## src/rtl/pipe_hazard_ctrl_if.sv

```systemverilog
// rtl/pipe_hazard_ctrl_if.sv - pipeline hazard controller request/control bundle
interface pipe_hazard_ctrl_if #(
    parameter int N_STAGES = 5,
    parameter int REG_W    = 5
);
    logic [N_STAGES-1:0] stall_req;
    logic [N_STAGES-1:0] flush_req;
    logic [31:0]         redir_pc;
    logic [REG_W-1:0]    d_src0;
    logic [REG_W-1:0]    d_src1;
    logic                d_use0;
    logic                d_use1;
    logic [REG_W-1:0]    e_dst;
    logic                e_is_load;
    logic                md_start;
    logic [N_STAGES-1:0] stall_o;
    logic [N_STAGES-1:0] flush_o;
    logic                pc_redir_vld;
    logic [31:0]         pc_redir;
    logic                md_busy;

    modport master (
        output stall_req, flush_req, redir_pc, d_src0, d_src1, d_use0, d_use1,
               e_dst, e_is_load, md_start,
        input  stall_o, flush_o, pc_redir_vld, pc_redir, md_busy
    );

    modport slave (
        input  stall_req, flush_req, redir_pc, d_src0, d_src1, d_use0, d_use1,
               e_dst, e_is_load, md_start,
        output stall_o, flush_o, pc_redir_vld, pc_redir, md_busy
    );
endinterface

```

## src/rtl/pipe_hazard_ctrl.sv

```systemverilog
// rtl/pipe_hazard_ctrl.sv - stall/flush/redirect controller; HAZARD_PERF_CNT_EN adds perf counters
module pipe_hazard_ctrl #(
    parameter int N_STAGES  = 5,
    parameter int REG_W     = 5,
    parameter int MD_CYCLES = 32,
    parameter int E_IDX     = 2
) (
    input  logic        clk,
    input  logic        resetn,
`ifdef HAZARD_PERF_CNT_EN
    output logic [31:0] perf_stall_cyc,
    output logic [31:0] perf_flush_cnt,
`endif
    pipe_hazard_ctrl_if.slave hz
);
    localparam int CW = $clog2(MD_CYCLES);

    typedef enum logic {IDLE, PEND} state_t;

    state_t              state_q, state_d;
    logic [31:0]         pend_pc_q, pend_pc_d;
    logic [CW-1:0]       cnt_q, cnt_d;
    logic                md_busy;
    logic                loaduse;
    logic [N_STAGES-1:0] s;
    logic [N_STAGES-1:0] stall_m;
    logic [N_STAGES-1:0] fmask;
    logic                flush_acc;
    logic [N_STAGES-1:0] stall_v;
    logic [N_STAGES-1:0] flush_v;
    logic                vld;
    logic [31:0]         pc_v;

    assign md_busy = (cnt_q != '0);

    always_comb begin
        loaduse = hz.e_is_load && (hz.e_dst != '0) &&
                  ((hz.d_use0 && (hz.d_src0 == hz.e_dst)) ||
                   (hz.d_use1 && (hz.d_src1 == hz.e_dst)));
        s = hz.stall_req;
        s[1] = s[1] | loaduse;
        s[E_IDX] = s[E_IDX] | md_busy;

        // stall_m[j]: some stall at or above j; fmask[j]: some flush at or above j
        for (int j = 0; j < N_STAGES; j++) begin
            stall_m[j] = |(s >> j);
            fmask[j]   = |(hz.flush_req >> j);
        end

        // A stall strictly older than the oldest flush source blocks the flush
        flush_acc = (|hz.flush_req) && !(|(s & ~fmask));

        stall_v = '0;
        flush_v = '0;
        if (flush_acc) begin
            flush_v = fmask;
            flush_v[0] = 1'b0;
        end else begin
            stall_v = stall_m;
            for (int j = 1; j < N_STAGES; j++)
                flush_v[j] = s[j-1] & ~stall_m[j];
        end

        state_d   = state_q;
        pend_pc_d = pend_pc_q;
        vld       = 1'b0;
        pc_v      = '0;
        if (flush_acc) begin
            if (hz.stall_req[0]) begin
                pend_pc_d = hz.redir_pc;
                state_d   = PEND;
            end else begin
                vld     = 1'b1;
                pc_v    = hz.redir_pc;
                state_d = IDLE;
            end
        end else if (state_q == PEND && !hz.stall_req[0]) begin
            vld     = 1'b1;
            pc_v    = pend_pc_q;
            state_d = IDLE;
        end

        // While a redirect waits, keep the PC and discard whatever fetch produces
        if (state_q == PEND) begin
            flush_v[1] = 1'b1;
            if (!vld)
                stall_v[0] = 1'b1;
        end

        cnt_d = cnt_q;
        if (flush_acc && fmask[E_IDX+1])
            cnt_d = '0;
        else if (cnt_q != '0)
            cnt_d = cnt_q - CW'(1);
        else if (hz.md_start)
            cnt_d = CW'(MD_CYCLES - 1);
    end

    always_ff @(posedge clk or negedge resetn) begin
        if (!resetn) begin
            state_q   <= IDLE;
            pend_pc_q <= '0;
            cnt_q     <= '0;
        end else begin
            state_q   <= state_d;
            pend_pc_q <= pend_pc_d;
            cnt_q     <= cnt_d;
        end
    end

    assign hz.stall_o      = stall_v;
    assign hz.flush_o      = flush_v;
    assign hz.pc_redir_vld = vld;
    assign hz.pc_redir     = pc_v;
    assign hz.md_busy      = md_busy;

`ifdef HAZARD_PERF_CNT_EN
    logic [31:0] perf_stall_q, perf_stall_d;
    logic [31:0] perf_flush_q, perf_flush_d;

    always_comb begin
        perf_stall_d = perf_stall_q + 32'(stall_v[0]);
        perf_flush_d = perf_flush_q + 32'(flush_acc);
    end

    always_ff @(posedge clk or negedge resetn) begin
        if (!resetn) begin
            perf_stall_q <= '0;
            perf_flush_q <= '0;
        end else begin
            perf_stall_q <= perf_stall_d;
            perf_flush_q <= perf_flush_d;
        end
    end

    assign perf_stall_cyc = perf_stall_q;
    assign perf_flush_cnt = perf_flush_q;
`endif
endmodule

```

## src/flat_wrapper.sv

```systemverilog
// flat-port wrapper written by rule: the top's interface ports become plain ports
module pipe_hazard_ctrl_flat 
#(
    parameter int N_STAGES  = 5,
    parameter int REG_W     = 5,
    parameter int MD_CYCLES = 32,
    parameter int E_IDX     = 2
)
  (clk, resetn, hz_stall_req, hz_flush_req, hz_redir_pc, hz_d_src0, hz_d_src1, hz_d_use0, hz_d_use1, hz_e_dst, hz_e_is_load, hz_md_start, hz_stall_o, hz_flush_o, hz_pc_redir_vld, hz_pc_redir, hz_md_busy);
  pipe_hazard_ctrl_if #(.N_STAGES(N_STAGES), .REG_W(REG_W)) hz_i ();
  input  logic clk;
  input  logic resetn;
  input wire logic [$bits(hz_i.stall_req)-1:0] hz_stall_req;
  input wire logic [$bits(hz_i.flush_req)-1:0] hz_flush_req;
  input wire logic [$bits(hz_i.redir_pc)-1:0] hz_redir_pc;
  input wire logic [$bits(hz_i.d_src0)-1:0] hz_d_src0;
  input wire logic [$bits(hz_i.d_src1)-1:0] hz_d_src1;
  input wire logic [$bits(hz_i.d_use0)-1:0] hz_d_use0;
  input wire logic [$bits(hz_i.d_use1)-1:0] hz_d_use1;
  input wire logic [$bits(hz_i.e_dst)-1:0] hz_e_dst;
  input wire logic [$bits(hz_i.e_is_load)-1:0] hz_e_is_load;
  input wire logic [$bits(hz_i.md_start)-1:0] hz_md_start;
  output wire logic [$bits(hz_i.stall_o)-1:0] hz_stall_o;
  output wire logic [$bits(hz_i.flush_o)-1:0] hz_flush_o;
  output wire logic [$bits(hz_i.pc_redir_vld)-1:0] hz_pc_redir_vld;
  output wire logic [$bits(hz_i.pc_redir)-1:0] hz_pc_redir;
  output wire logic [$bits(hz_i.md_busy)-1:0] hz_md_busy;
  assign hz_i.stall_req = hz_stall_req;
  assign hz_i.flush_req = hz_flush_req;
  assign hz_i.redir_pc = hz_redir_pc;
  assign hz_i.d_src0 = hz_d_src0;
  assign hz_i.d_src1 = hz_d_src1;
  assign hz_i.d_use0 = hz_d_use0;
  assign hz_i.d_use1 = hz_d_use1;
  assign hz_i.e_dst = hz_e_dst;
  assign hz_i.e_is_load = hz_e_is_load;
  assign hz_i.md_start = hz_md_start;
  assign hz_stall_o = hz_i.stall_o;
  assign hz_flush_o = hz_i.flush_o;
  assign hz_pc_redir_vld = hz_i.pc_redir_vld;
  assign hz_pc_redir = hz_i.pc_redir;
  assign hz_md_busy = hz_i.md_busy;
  pipe_hazard_ctrl #(.N_STAGES(N_STAGES), .REG_W(REG_W), .MD_CYCLES(MD_CYCLES), .E_IDX(E_IDX)) u_core (.clk(clk), .resetn(resetn), .hz(hz_i));
endmodule
```

## config.mk

```make
export PLATFORM = ihp-sg13g2
export DESIGN_NAME = pipe_hazard_ctrl_flat
export DESIGN_NICKNAME = d
export VERILOG_FILES = /design/src/rtl/pipe_hazard_ctrl_if.sv /design/src/rtl/pipe_hazard_ctrl.sv /design/src/flat_wrapper.sv
export SDC_FILE = /design/constraint.sdc
export NUM_CORES = 1
export LEC_CHECK = 0
export ABC_AREA = 1
export BUFFER_PORTS_ARGS = -buffer_cell sg13g2_buf_2
export CAP_MARGIN = 5
export CELL_PAD_IN_SITES_DETAIL_PLACEMENT = 0
export CELL_PAD_IN_SITES_GLOBAL_PLACEMENT = 2
export CORE_ASPECT_RATIO = 1.4
export CORE_MARGIN = 20
export CORE_UTILIZATION = 25
export DETAILED_ROUTE_END_ITERATION = 8
export GPL_TIMING_DRIVEN = 1
export PLACE_DENSITY = 0.68
export SLEW_MARGIN = 15
export SYNTH_ARGS = -nofsm -noshare
export SYNTH_HDL_FRONTEND = slang
export SYNTH_SLANG_ARGS = --single-unit
```

## constraint.sdc

```tcl
create_clock -name clk -period 1.55 [get_ports clk]
set_clock_uncertainty 0.05 [all_clocks]
set_input_delay 0.155 -clock clk [delete_from_list [all_inputs] [get_ports clk]]
set_output_delay 0.155 -clock clk [all_outputs]
set_load 0.005 [all_outputs]
```

Word-level counts from Yosys, hierarchy flattened
Cells that the tools add are included.

Flip-flop bits (word level): 38. Bits in latches: 0. Memory bits (writable): 0. ROM bits: 0. Bits of input ports: 63. Output and inout port bits: 44. Word-level logic and storage cells: 59. Memories: 0.

Add/sub/neg operators: 1. $mul: 0. Div/mod/pow operators: 0. $lt $le $gt $ge: 0. Eq/ne operators: 2. Shift operators: 0. Muxes and demuxes: 17. Bitwise logic cells: 12. Reduce and logical (&&, ||, !) cells: 24.

Operator list (count): $mux 32 (3); $mux 5 (4); $reduce_or 5->1 (3); $eq 5x5->1 (2); $reduce_bool 5->1 (2); $mux 1 (9); $reduce_or 4->1 (2); $logic_and 1x1->1 (7); $reduce_or 3->1 (2); $and 5x5->5 (1); $not 5->5 (1); $sub 5x1->5 const B (1); $and 1x1->1 (4); $mux 4 (1); $not 1->1 (4); $reduce_or 2->1 (2); $reduce_bool 3->1 (1); $logic_not 1->1 (2); $or 1x1->1 (2); $reduce_and 2->1 (1); $reduce_bool 2->1 (1); $logic_or 1x1->1 (1).

Depth between registers and ports, before layout
Gate-level depths: netlist of the first run.

Depth in word-level cells: 12. Depth in mapped cells: 14. Depth with buffers taken out: 13.

Least setup slack after synthesis of the first run
No wires, ideal clock.

Path type: reg2out. From: register u_core.cnt_q[1]. To: output port hz_pc_redir[15]. Arrival time: 1119 ps. Data required time: 1345 ps. Path slack: 226 ps. Stages on the path, launching flop included: 15. Path buffers: 2. Path through: dfrbpq_1 > nor2_2 > nand2_1 > nor2_2 > nand2_2 > nand2_2 > nand2_2 > nor2_1 > nand3_1 > nand2_2 > nand2_2 > buf_8 > buf_8 > nand3_1 > nand2_1.

Word-level cells in the longest chain between the ends: 7.

RTL lines: from (decl) (RTL line pipe_hazard_ctrl.sv:22) `logic [CW-1:0] cnt_q, cnt_d;`; from (signal assigned) (RTL line pipe_hazard_ctrl.sv:107) `cnt_q <= cnt_d;`; $reduce_bool 5->1 (RTL line pipe_hazard_ctrl.sv:34) `assign md_busy = (cnt_q != '0);`; $or 1x1->1 (RTL line pipe_hazard_ctrl.sv:42) `s[E_IDX] = s[E_IDX] | md_busy;`; $and 5x5->5 (RTL line pipe_hazard_ctrl.sv:51) `flush_acc = (|hz.flush_req) && !(|(s & ~fmask));`; $reduce_or 5->1 (RTL line pipe_hazard_ctrl.sv:51); $logic_not 1->1 (RTL line pipe_hazard_ctrl.sv:51); $logic_and 1x1->1 (RTL line pipe_hazard_ctrl.sv:51); $mux 32 (RTL line pipe_hazard_ctrl.sv:68) `if (flush_acc) begin`; to (decl) (RTL line flat_wrapper.sv:26) `output wire logic [$bits(hz_i.pc_redir)-1:0] hz_pc_redir;`.

No other way between the ends.

Final worst setup path of the first run
From: register u_core.cnt_q[1]. To: output port hz_stall_o[2].

Word-level cells in the longest chain between the ends: 7. Elaborated cells on any way between the ends: 8. Those cells by class: 1 x mux; 2 x bitwise; 5 x reduce/logical.

RTL lines: $reduce_bool 5->1 * (RTL line pipe_hazard_ctrl.sv:34); $or 1x1->1 * (RTL line pipe_hazard_ctrl.sv:42); $and 5x5->5 (RTL line pipe_hazard_ctrl.sv:51); $reduce_or 5->1 (RTL line pipe_hazard_ctrl.sv:51); $logic_not 1->1 (RTL line pipe_hazard_ctrl.sv:51); $logic_and 1x1->1 (RTL line pipe_hazard_ctrl.sv:51); $mux 5 * (RTL line pipe_hazard_ctrl.sv:55) `if (flush_acc) begin`; to (decl) (RTL line flat_wrapper.sv:23) `output wire logic [$bits(hz_i.stall_o)-1:0] hz_stall_o;`.

Mark *: on every way between the ends. The rest lies on a longest branch, timed or not.

==> results of run 1 <==
==> cell usage after synthesis, drive strengths merged <==
| cell | count |
|---|---|
| xor2 | 6 |
| a21oi | 9 |
| nand3 | 39 |
| nand4 | 64 |
| nand2 | 126 |
| tielo | 1 |
| nand2b | 4 |
| inv | 20 |
| nor2b | 3 |
| buf | 33 |
| dfrbpq | 38 |
| o21ai | 1 |
| nor2 | 25 |
| nor4 | 1 |
==> cell type report <==
class                           count  area (um2)  area share
Multi-Input combinational cell    278        2660       0.382
Clock inverter                      2        10.9     0.00156
Inverter                           20         111      0.0159
Clock buffer                        9         212      0.0305
Tie cell                            1        7.26     0.00104
Timing Repair Buffer              208        2100       0.302
Sequential cell                    38        1870       0.268
==> per-layer routing <==
layer | wire [um] | global-route usage
Metal2 | 7420 | 0.144
Metal3 | 6380 | 0.0957
Metal4 | 130 | 0
Metal5 | 0 | 0
==> per-stage QoR <==
step           setup WS, ns  cell area, um2  utilization  total power [mW]
2_1_floorplan         0.226            4760            -              2.06
3_3_place_gp         0.0186            6020        0.327              2.40
3_5_place_dp        -0.0437            6020        0.327              2.41
4_1_cts              -0.145            6510        0.353              3.28
5_1_grt              -0.321            6970        0.378              3.57
6_report             -0.181            6970        0.378              3.39
==> kinds of logic after synthesis <==
kind of cell,count (synthesis),share of synthesized area
AOI/OAI and AO/OA,10,0.0191
xor gates and xnor gates,6,0.0183
buffers and inverters,53,0.0942
DFF,38,0.391
other,1,0.00153
and+or+nand+nor,262,0.476
==> worst paths after layout <==
path | start | endpoint | slack (ns)
max in group asynchronous | resetn | u_core.pend_pc_q[29] | 0.87
min in group asynchronous | resetn | u_core.pend_pc_q[18] | 0.18
max | u_core.cnt_q[1] | hz_stall_o[2] | -0.18
min | hz_redir_pc[13] | u_core.pend_pc_q[13] | 0.12
max reg2reg | u_core.cnt_q[1] | u_core.pend_pc_q[26] | 0.07
min reg2reg | u_core.pend_pc_q[21] | u_core.pend_pc_q[21] | 0.23
==> power groups by stage <==
stage	combinational (mW)	sequential, mW	clock (mW)
final	1.01	1.68	0.696
after global routing	1.12	1.69	0.753
after CTS	0.899	1.66	0.716
after detailed placement	0.741	1.67	0
after global placement	0.735	1.66	0
after floorplan	0.410	1.65	0
==> state kept, by name, summed over array words and instances, names as in the netlist <==
register and flops:
u_core.pend_pc_q 32, u_core.state_q 1, u_core.cnt_q 5
==> what timing repair did <==
| item | in CTS | in global routing |
|---|---|---|
| pin swaps | 7 | 8 |
| setup buffers | 23 | 19 |
| hold buffers | 0 | 0 |
| setup endpoints to repair | 40 | 77 |
| gates cloned | 0 | 0 |
| gates resized for setup | 21 | 82 |
==> worst max-delay path, delay by kind of cell (launching register included) <==
kind | cells | cell delay (ns)
buf+inv | 12 | 0.80
flops | 1 | 0.19
simple gates | 6 | 0.38
==> impl_metrics.json, run 1 <==
{
  "status": "finished with violations",
  "failed_checks": "negative setup slack",
  "cts_tree": "built",
  "arrival_ns": 1.53,
  "setup_ws_ns": -0.181,
  "area_growth_pct": 46.4,
  "cap_viol_max_count": 0,
  "p_int_mw": 2.55,
  "drive_gt1_frac": 0.401,
  "syn-instance-count": 370,
  "hold_violations": 0,
  "setup_viol": 38,
  "ys_seq_elements": 38,
  "min_period_ns": 1.73,
  "finalSetupTns_ns": -3.71,
  "drcViolationCount": 0,
  "routed-via-count": 3029,
  "setup.worst_path.end_class": "primary output",
  "die_w_um": 157,
  "synth_cell_types": 20,
  "core_um2": 18400,
  "ant_nets": 0,
  "hold_path.class": "in2reg",
  "power_density_nw_per_um2": 487,
  "grt_usage": 0.0588,
  "slowest_stage": "dfrbpq_2",
  "nWellTaps": 0,
  "grt_pass1_vias": 3251,
  "syn_nets": 433,
  "grt-ovfl-total": 0,
  "critical_path.startpoint_type": "flip-flop",
  "syn_area_um2": 4760,
  "dp_hpwl_um": 11300,
  "worstMarginPinSlew_ns": 0.402,
  "die-area_um2": 31800,
  "post_drt_wl_per_cell_um": 25.1,
  "final_common_cell": "buf_2",
  "yosysSeqAreaShare": 0.391,
  "path_cells": "nor2_2 > nand2_2 > nor2_2 > nand2_2 > nand2_2 > nand2_2 > buf_1 > buf_1 > buf_1 > buf_1 > buf_1 > buf_1 > buf_1 > buf_1 > buf_1 > buf_1 > buf_1 > buf_2",
  "clockRootBuffer": "buf_8",
  "fmax_mhz": 578,
  "synth_top_area_share": 0.391,
  "cp.required_ns": 1.34,
  "rows": 42,
  "vias_per_cell": 5.45,
  "grt_max_degree": 9,
  "layout.nets": 619,
  "clock_sinks": 38,
  "fin_crit_sh": 1.12,
  "grt_pass1_wl_um": 21000,
  "combinationalPowerShare": 0.299,
  "ys_warn_count": 1,
  "ff2ff_path_depth": 15,
  "ios": 107,
  "slew_viol_final": 0,
  "netlist_top_cells_area": "dfrbpq_1, nand2_1, nand4_1",
  "cts_max_path_buffers": 2,
  "leakage_nw": 748,
  "dr.pass1.iters": 4,
  "antenna_found_initial": 0,
  "hold_ws_ns": 0.116,
  "drv_fanout": 0,
  "dp.cells": 511,
  "gp_congestion": 0.533,
  "slew_headroom": 0.840,
  "switching_share": 0.247,
  "h-tree-depth": 3,
  "clock_latency_ns": 0.17,
  "switchingPower_mw": 0.837,
  "cpPeakStageDelay_ns": 0.19,
  "syn_area_per_cell_um2": 12.9,
  "diodes": 0,
  "pwr-share-seq": 0.495,
  "rsz0062_at_grt": "yes",
  "critPathKind": "reg2out",
  "drt_iter0_markers": 139,
  "fin_cells": 556,
  "hold_depth": 3,
  "p_clk_frac": 0.205,
  "die_h_um": 203,
  "crit_top_cell": "buf_1",
  "crit_path_max_fanout": 3,
  "path_clk_slew_ns": 0.03,
  "io_buffers": 105,
  "wl_um": 13900,
  "final_cell_mix": "buf_2, nand2_1, buf_1, nand4_1, nand2_2",
  "start_util": 0.258,
  "fillCellCount": 1280,
  "cts_inserted_buffers": 9,
  "yosysTopAreaCell": "dfrbpq_1",
  "vdd_ir_drop_max_mv": 7.14
}
(Power assumes the default switching activity.)
==> run 2: changes to the inputs <==
CORE_UTILIZATION = 30   (was 25)
PLACE_DENSITY = 0.8   (was 0.68)
==> impl_metrics.json, run 2 (synthesis gave the netlist of run 1 again) <==
{
  "gp_congestion": 0.546,
  "finalSetupTns_ns": -2.96,
  "ant_nets": 0,
  "grt_max_degree": 9,
  "cts_inserted_buffers": 9,
  "arrival_ns": 1.44,
  "final_util": 0.435,
  "antenna_found_initial": 0,
  "h-tree-depth": 3,
  "grt_pass1_vias": 3132,
  "failed_checks": "negative setup slack",
  "io_buffers": 105,
  "dr.pass1.iters": 4,
  "largest_reg_flops": 32,
  "largest_registers": "u_core.pend_pc_q: 32 flops, u_core.cnt_q: 5 flops, u_core.state_q: 1 flops",
  "hold_path.class": "in2reg",
  "critPathLaunch": "u_core.cnt_q[3]",
  "setup_ws_ns": -0.0958,
  "power_density_nw_per_um2": 502,
  "clock_sinks": 38,
  "cts_max_path_buffers": 2,
  "fmax_mhz": 608,
  "worstMarginPinSlew_ns": 0.220,
  "min_period_ns": 1.65,
  "die_w_um": 146,
  "drt_iter0_markers": 95,
  "stdcell_area_um2": 6620,
  "start_util": 0.312,
  "min_from": "hz_redir_pc[16]",
  "rows": 38,
  "crit_path_max_fanout": 8,
  "fin_crit_sh": 1.06,
  "cts_tree": "built",
  "vias_per_cell": 5.48,
  "wl_um": 12800,
  "grt-ovfl-total": 0,
  "cap_viol_max_count": 0,
  "drv_fanout": 0,
  "cp.required_ns": 1.34,
  "nWellTaps": 0,
  "drive_gt1_frac": 0.303,
  "ctsHoldBuffers": 0,
  "largest_register": "u_core.pend_pc_q",
  "vdd_ir_drop_max_mv": 8.00,
  "power_mw": 3.33,
  "leakage_nw": 569,
  "critPathKind": "reg2out",
  "routed-via-count": 2982,
  "status": "finished with violations",
  "diodes": 0,
  "final_common_cell": "nand2_1",
  "path_clk_slew_ns": 0.03,
  "core_um2": 15200,
  "die_h_um": 189,
  "area_growth_pct": 39.2,
  "die-area_um2": 27700,
  "grt_usage": 0.0624,
  "slew_viol_final": 0,
  "clock_latency_ns": 0.17,
  "grt_pass1_wl_um": 19700,
  "setup.worst_path.end_class": "primary output",
  "rsz0062_at_grt": "yes",
  "post_drt_wl_per_cell_um": 23.6,
  "dp_hpwl_um": 10400,
  "slew_headroom": 0.912,
  "clockRootBuffer": "buf_8",
  "rr_startpoint": "u_core.cnt_q[3]",
  "layout.nets": 607,
  "setup_viol": 37,
  "final_cell_mix": "nand2_1, buf_2, nand4_1, buf_1, nand3_1",
  "ios": 107,
  "drcViolationCount": 0,
  "critical_path.startpoint_type": "flip-flop",
  "placed_area_um2": 5950,
  "hold_violations": 0,
  "pre_cts_ws_ns": -0.0459
}
run 2: changes by cell type in the layout (fill, tap and decap cells not counted), moves of 2 or more:
cell | before | now
buf_4 | 3 | 6
buf_2 | 119 | 114
nor2_1 | 16 | 18
buf_1 | 67 | 60
nand2_1 | 68 | 119
dfrbpq_2 | 2 | 4
nand2_2 | 58 | 7
dfrbpq_1 | 36 | 34
buf_8 | 26 | 24
nor2_2 | 9 | 7
run 2: worst max-delay path, cell delays in order (launching register included):
cell and delay [ns]:
dfrbpq_2 0.19, nor2_2 0.07, nand2_2 0.07, nor2_2 0.07
nand2_2 0.06, nand2_2 0.04, nand2_2 0.06, nor2_1 0.10
inv_1 0.06, nand2_2 0.06, nand2_2 0.11, buf_8 0.11
buf_8 0.08, nand3_1 0.04, nand2_1 0.07, buf_2 0.09
run 2: final cells by class:
type,count,area (um2)
timing repair buffer,196,1960
inverter,20,109
fill,1007,8610
clock inverter,2,10.9
tie,1,7.26
clock buffer,9,212
multi-input combinational,278,2460
sequential,38,1870
run 2: path summary, 6_finish.rpt:
| kind | end | slack (ns) | depth (start not counted) |
|---|---|---|---|
| worst max-delay path | hz_pc_redir[9] | -0.1 | 15 |
| worst min-delay path | u_core.pend_pc_q[16] | 0.12 | 3 |
| min in group asynchronous | u_core.pend_pc_q[15] | 0.18 | 1 |
| max in group asynchronous | u_core.pend_pc_q[30] | 0.90 | 3 |
| worst max register to register | u_core.cnt_q[1] | 0.07 | 15 |
| worst min register to register | u_core.pend_pc_q[27] | 0.23 | 2 |
run 2: where the power goes:
part           switching, mW  internal, mW  total (mW)
Sequential            0.0705          1.60        1.67
Clock                  0.256         0.429       0.686
Combinational          0.467         0.506       0.973
run 2: layer usage:
metal,wire [um],up-vias,global-route usage
Metal1,-,1628,-
Metal2,7340,1321,0.162
Metal3,5310,33,0.0935
Metal4,190,0,0.00265
Metal5,0,-,0
run 2: through the flow:
stage | hold slack, ns | std cells
after floorplan | 0.202 | 370
after global placement | 0.225 | 503
after detailed placement | 0.229 | 503
after CTS | 0.106 | 546
after global routing | 0.112 | 544
final | 0.119 | 544
run 2: timing repair:
| item | 4_1_cts | 5_1_grt |
|---|---|---|
| setup buffers | 32 | 13 |
| pin swaps | 8 | 12 |
| resized for setup | 24 | 17 |
| setup endpoints to repair | 42 | 74 |
==> run 3: changes to the inputs <==
CORE_ASPECT_RATIO = 1.1   (was 1.4)
==> impl_metrics.json, run 3 (synthesis gave the netlist of run 1 again) <==
{
  "status": "finished with violations",
  "failed_checks": "negative setup slack",
  "cts_max_path_buffers": 2,
  "path_cells": "nor2_2 > nand2_2 > buf_1 > buf_1 > buf_1 > buf_1 > buf_1 > buf_1 > buf_1 > buf_1 > buf_1 > buf_1 > buf_1 > buf_1 > buf_1 > buf_1 > buf_1 > buf_1 > buf_1 > nand2_2 > a21oi_2",
  "dr.pass1.iters": 4,
  "post_drt_wl_per_cell_um": 24.3,
  "grt_pass1_wl_um": 19800,
  "hold_path.class": "in2reg",
  "hold_ws_ns": 0.0576,
  "antenna_found_initial": 0,
  "ios": 107,
  "drive_gt1_frac": 0.317,
  "cpPeakStageDelay_ns": 0.21,
  "clockRootBuffer": "buf_4",
  "top_layer": "Metal5",
  "largest_reg_flops": 32,
  "grt_usage": 0.0638,
  "drt-metal2-wl_um": 7040,
  "worstMarginPinSlew_ns": 0.263,
  "setup.worst_path.end_class": "flip-flop",
  "fmax_mhz": 576,
  "start_util": 0.310,
  "area_growth_pct": 37.3,
  "wl_metal4_um": 262,
  "cap_viol_max_count": 0,
  "die_h_um": 172,
  "setup_ws_ns": -0.185,
  "grt_max_degree": 9,
  "switching_share": 0.258,
  "h-tree-depth": 3,
  "die-area_um2": 27500,
  "grt-ovfl-total": 0,
  "grt_pass1_vias": 3152,
  "largest_registers": "u_core.pend_pc_q: 32 flops, u_core.cnt_q: 5 flops, u_core.state_q: 1 flops",
  "p_clk_frac": 0.142,
  "die_w_um": 160,
  "crit_path_max_fanout": 3,
  "wl_um": 13300,
  "routed-via-count": 3083,
  "critPathKind": "reg2reg",
  "vias_per_cell": 5.65,
  "drv_fanout": 0,
  "critical_path.startpoint_type": "flip-flop",
  "largest_register": "u_core.pend_pc_q",
  "gp_congestion": 0.555,
  "final_common_cell": "nand2_1",
  "clock_latency_ns": 0.23,
  "dp.cells": 502,
  "crit_top_cell": "buf_1",
  "nWellTaps": 0,
  "clock_sinks": 38,
  "power_mw": 3.15,
  "drcViolationCount": 0,
  "final_cell_mix": "nand2_1, buf_2, nand4_1, buf_1, nand3_1",
  "rsz0062_at_grt": "yes",
  "diodes": 0,
  "wl_metal3_um": 5960,
  "arrival_ns": 1.80,
  "cts_inserted_buffers": 9,
  "drt_iter0_markers": 109,
  "path_clk_slew_ns": 0.04,
  "pwr-share-seq": 0.528,
  "cts_tree": "built",
  "ctsHoldBuffers": 0,
  "combinationalPowerShare": 0.330,
  "switchingPower_mw": 0.813,
  "leakage_nw": 577,
  "p_int_mw": 2.34,
  "power_density_nw_per_um2": 483,
  "core_um2": 15400,
  "vdd_ir_drop_max_mv": 7.56,
  "slowest_stage": "dfrbpq_2",
  "cp.required_ns": 1.61,
  "layout.nets": 609,
  "finalSetupTns_ns": -5.05,
  "setup_viol": 40,
  "hold_violations": 0,
  "slew_viol_final": 0,
  "min_period_ns": 1.74,
  "ant_nets": 0,
  "fin_crit_sh": 1.12,
  "rows": 34,
  "io_buffers": 105,
  "slew_headroom": 0.895,
  "fillCellCount": 1034,
  "fin_cells": 546,
  "dp_hpwl_um": 10500
}
==> run 3: changes by cell type in the layout (fill, tap and decap cells not counted), moves of 3 or more <==
cell / delta
buf_4: +11
buf_8: -11
nand2_1: -3
nand2_2: +3
nor2_1: -3
nor2_2: +3
==> run 3: timing repair <==
item,4_1_cts,5_1_grt
pin swaps,13,6
gates resized for setup,36,10
setup buffers,18,25
endpoints found under the setup margin,40,76
==> run 3: final cells by class <==
cell class	instances	area (um2)	area share
clock buffer	9	131	0.0200
clock inverter	2	10.9	0.00167
inverter	20	112	0.0172
multi-input combinational	278	2490	0.381
sequential	38	1870	0.286
tie	1	7.26	0.00111
timing repair buffer	198	1920	0.293
==> run 3: metrics by stage <==
step | area [um2] | util | setup WS (ns)
after global placement | 5910 | 0.385 | 0.0321
after global routing | 6530 | 0.425 | -0.302
after detailed placement | 5910 | 0.385 | 0.00826
final | 6530 | 0.425 | -0.185
after floorplan | 4760 | - | 0.226
after CTS | 6360 | 0.414 | -0.153
==> run 3: power groups by stage <==
stage	Clock (mW)	Combinational, mW	Sequential [mW]
4_1_cts	0.460	0.895	1.66
5_1_grt	0.497	1.16	1.68
6_report	0.447	1.04	1.67
3_5_place_dp	0	0.701	1.67
2_1_floorplan	0	0.410	1.65
3_3_place_gp	0	0.691	1.67
==> run 3: worst paths after layout <==
kind	startpoint	endpoint	slack (ns)	depth (start not counted)
max	u_core.cnt_q[0]	u_core.cnt_q[4]	-0.19	21
min	hz_redir_pc[22]	u_core.pend_pc_q[22]	0.06	3
max in group asynchronous	resetn	u_core.pend_pc_q[29]	0.89	3
min in group asynchronous	resetn	u_core.pend_pc_q[7]	0.12	1
min reg2reg	u_core.pend_pc_q[20]	u_core.pend_pc_q[20]	0.24	2
max reg2reg	u_core.cnt_q[0]	u_core.cnt_q[4]	-0.19	21
==> run 3: critical path, delay by kind of cell, from the launching register on <==
kind | cells | cell delay (ns)
flops | 1 | 0.21
simple gates | 3 | 0.13
compound gates | 1 | 0.07
buf+inv | 17 | 1.13
==> run 3: layer usage <==
layer | up-vias | global-route usage
Metal5 | - | 0
Metal4 | 2 | 0
Metal3 | 56 | 0.102
Metal2 | 1389 | 0.161
Metal1 | 1636 | -
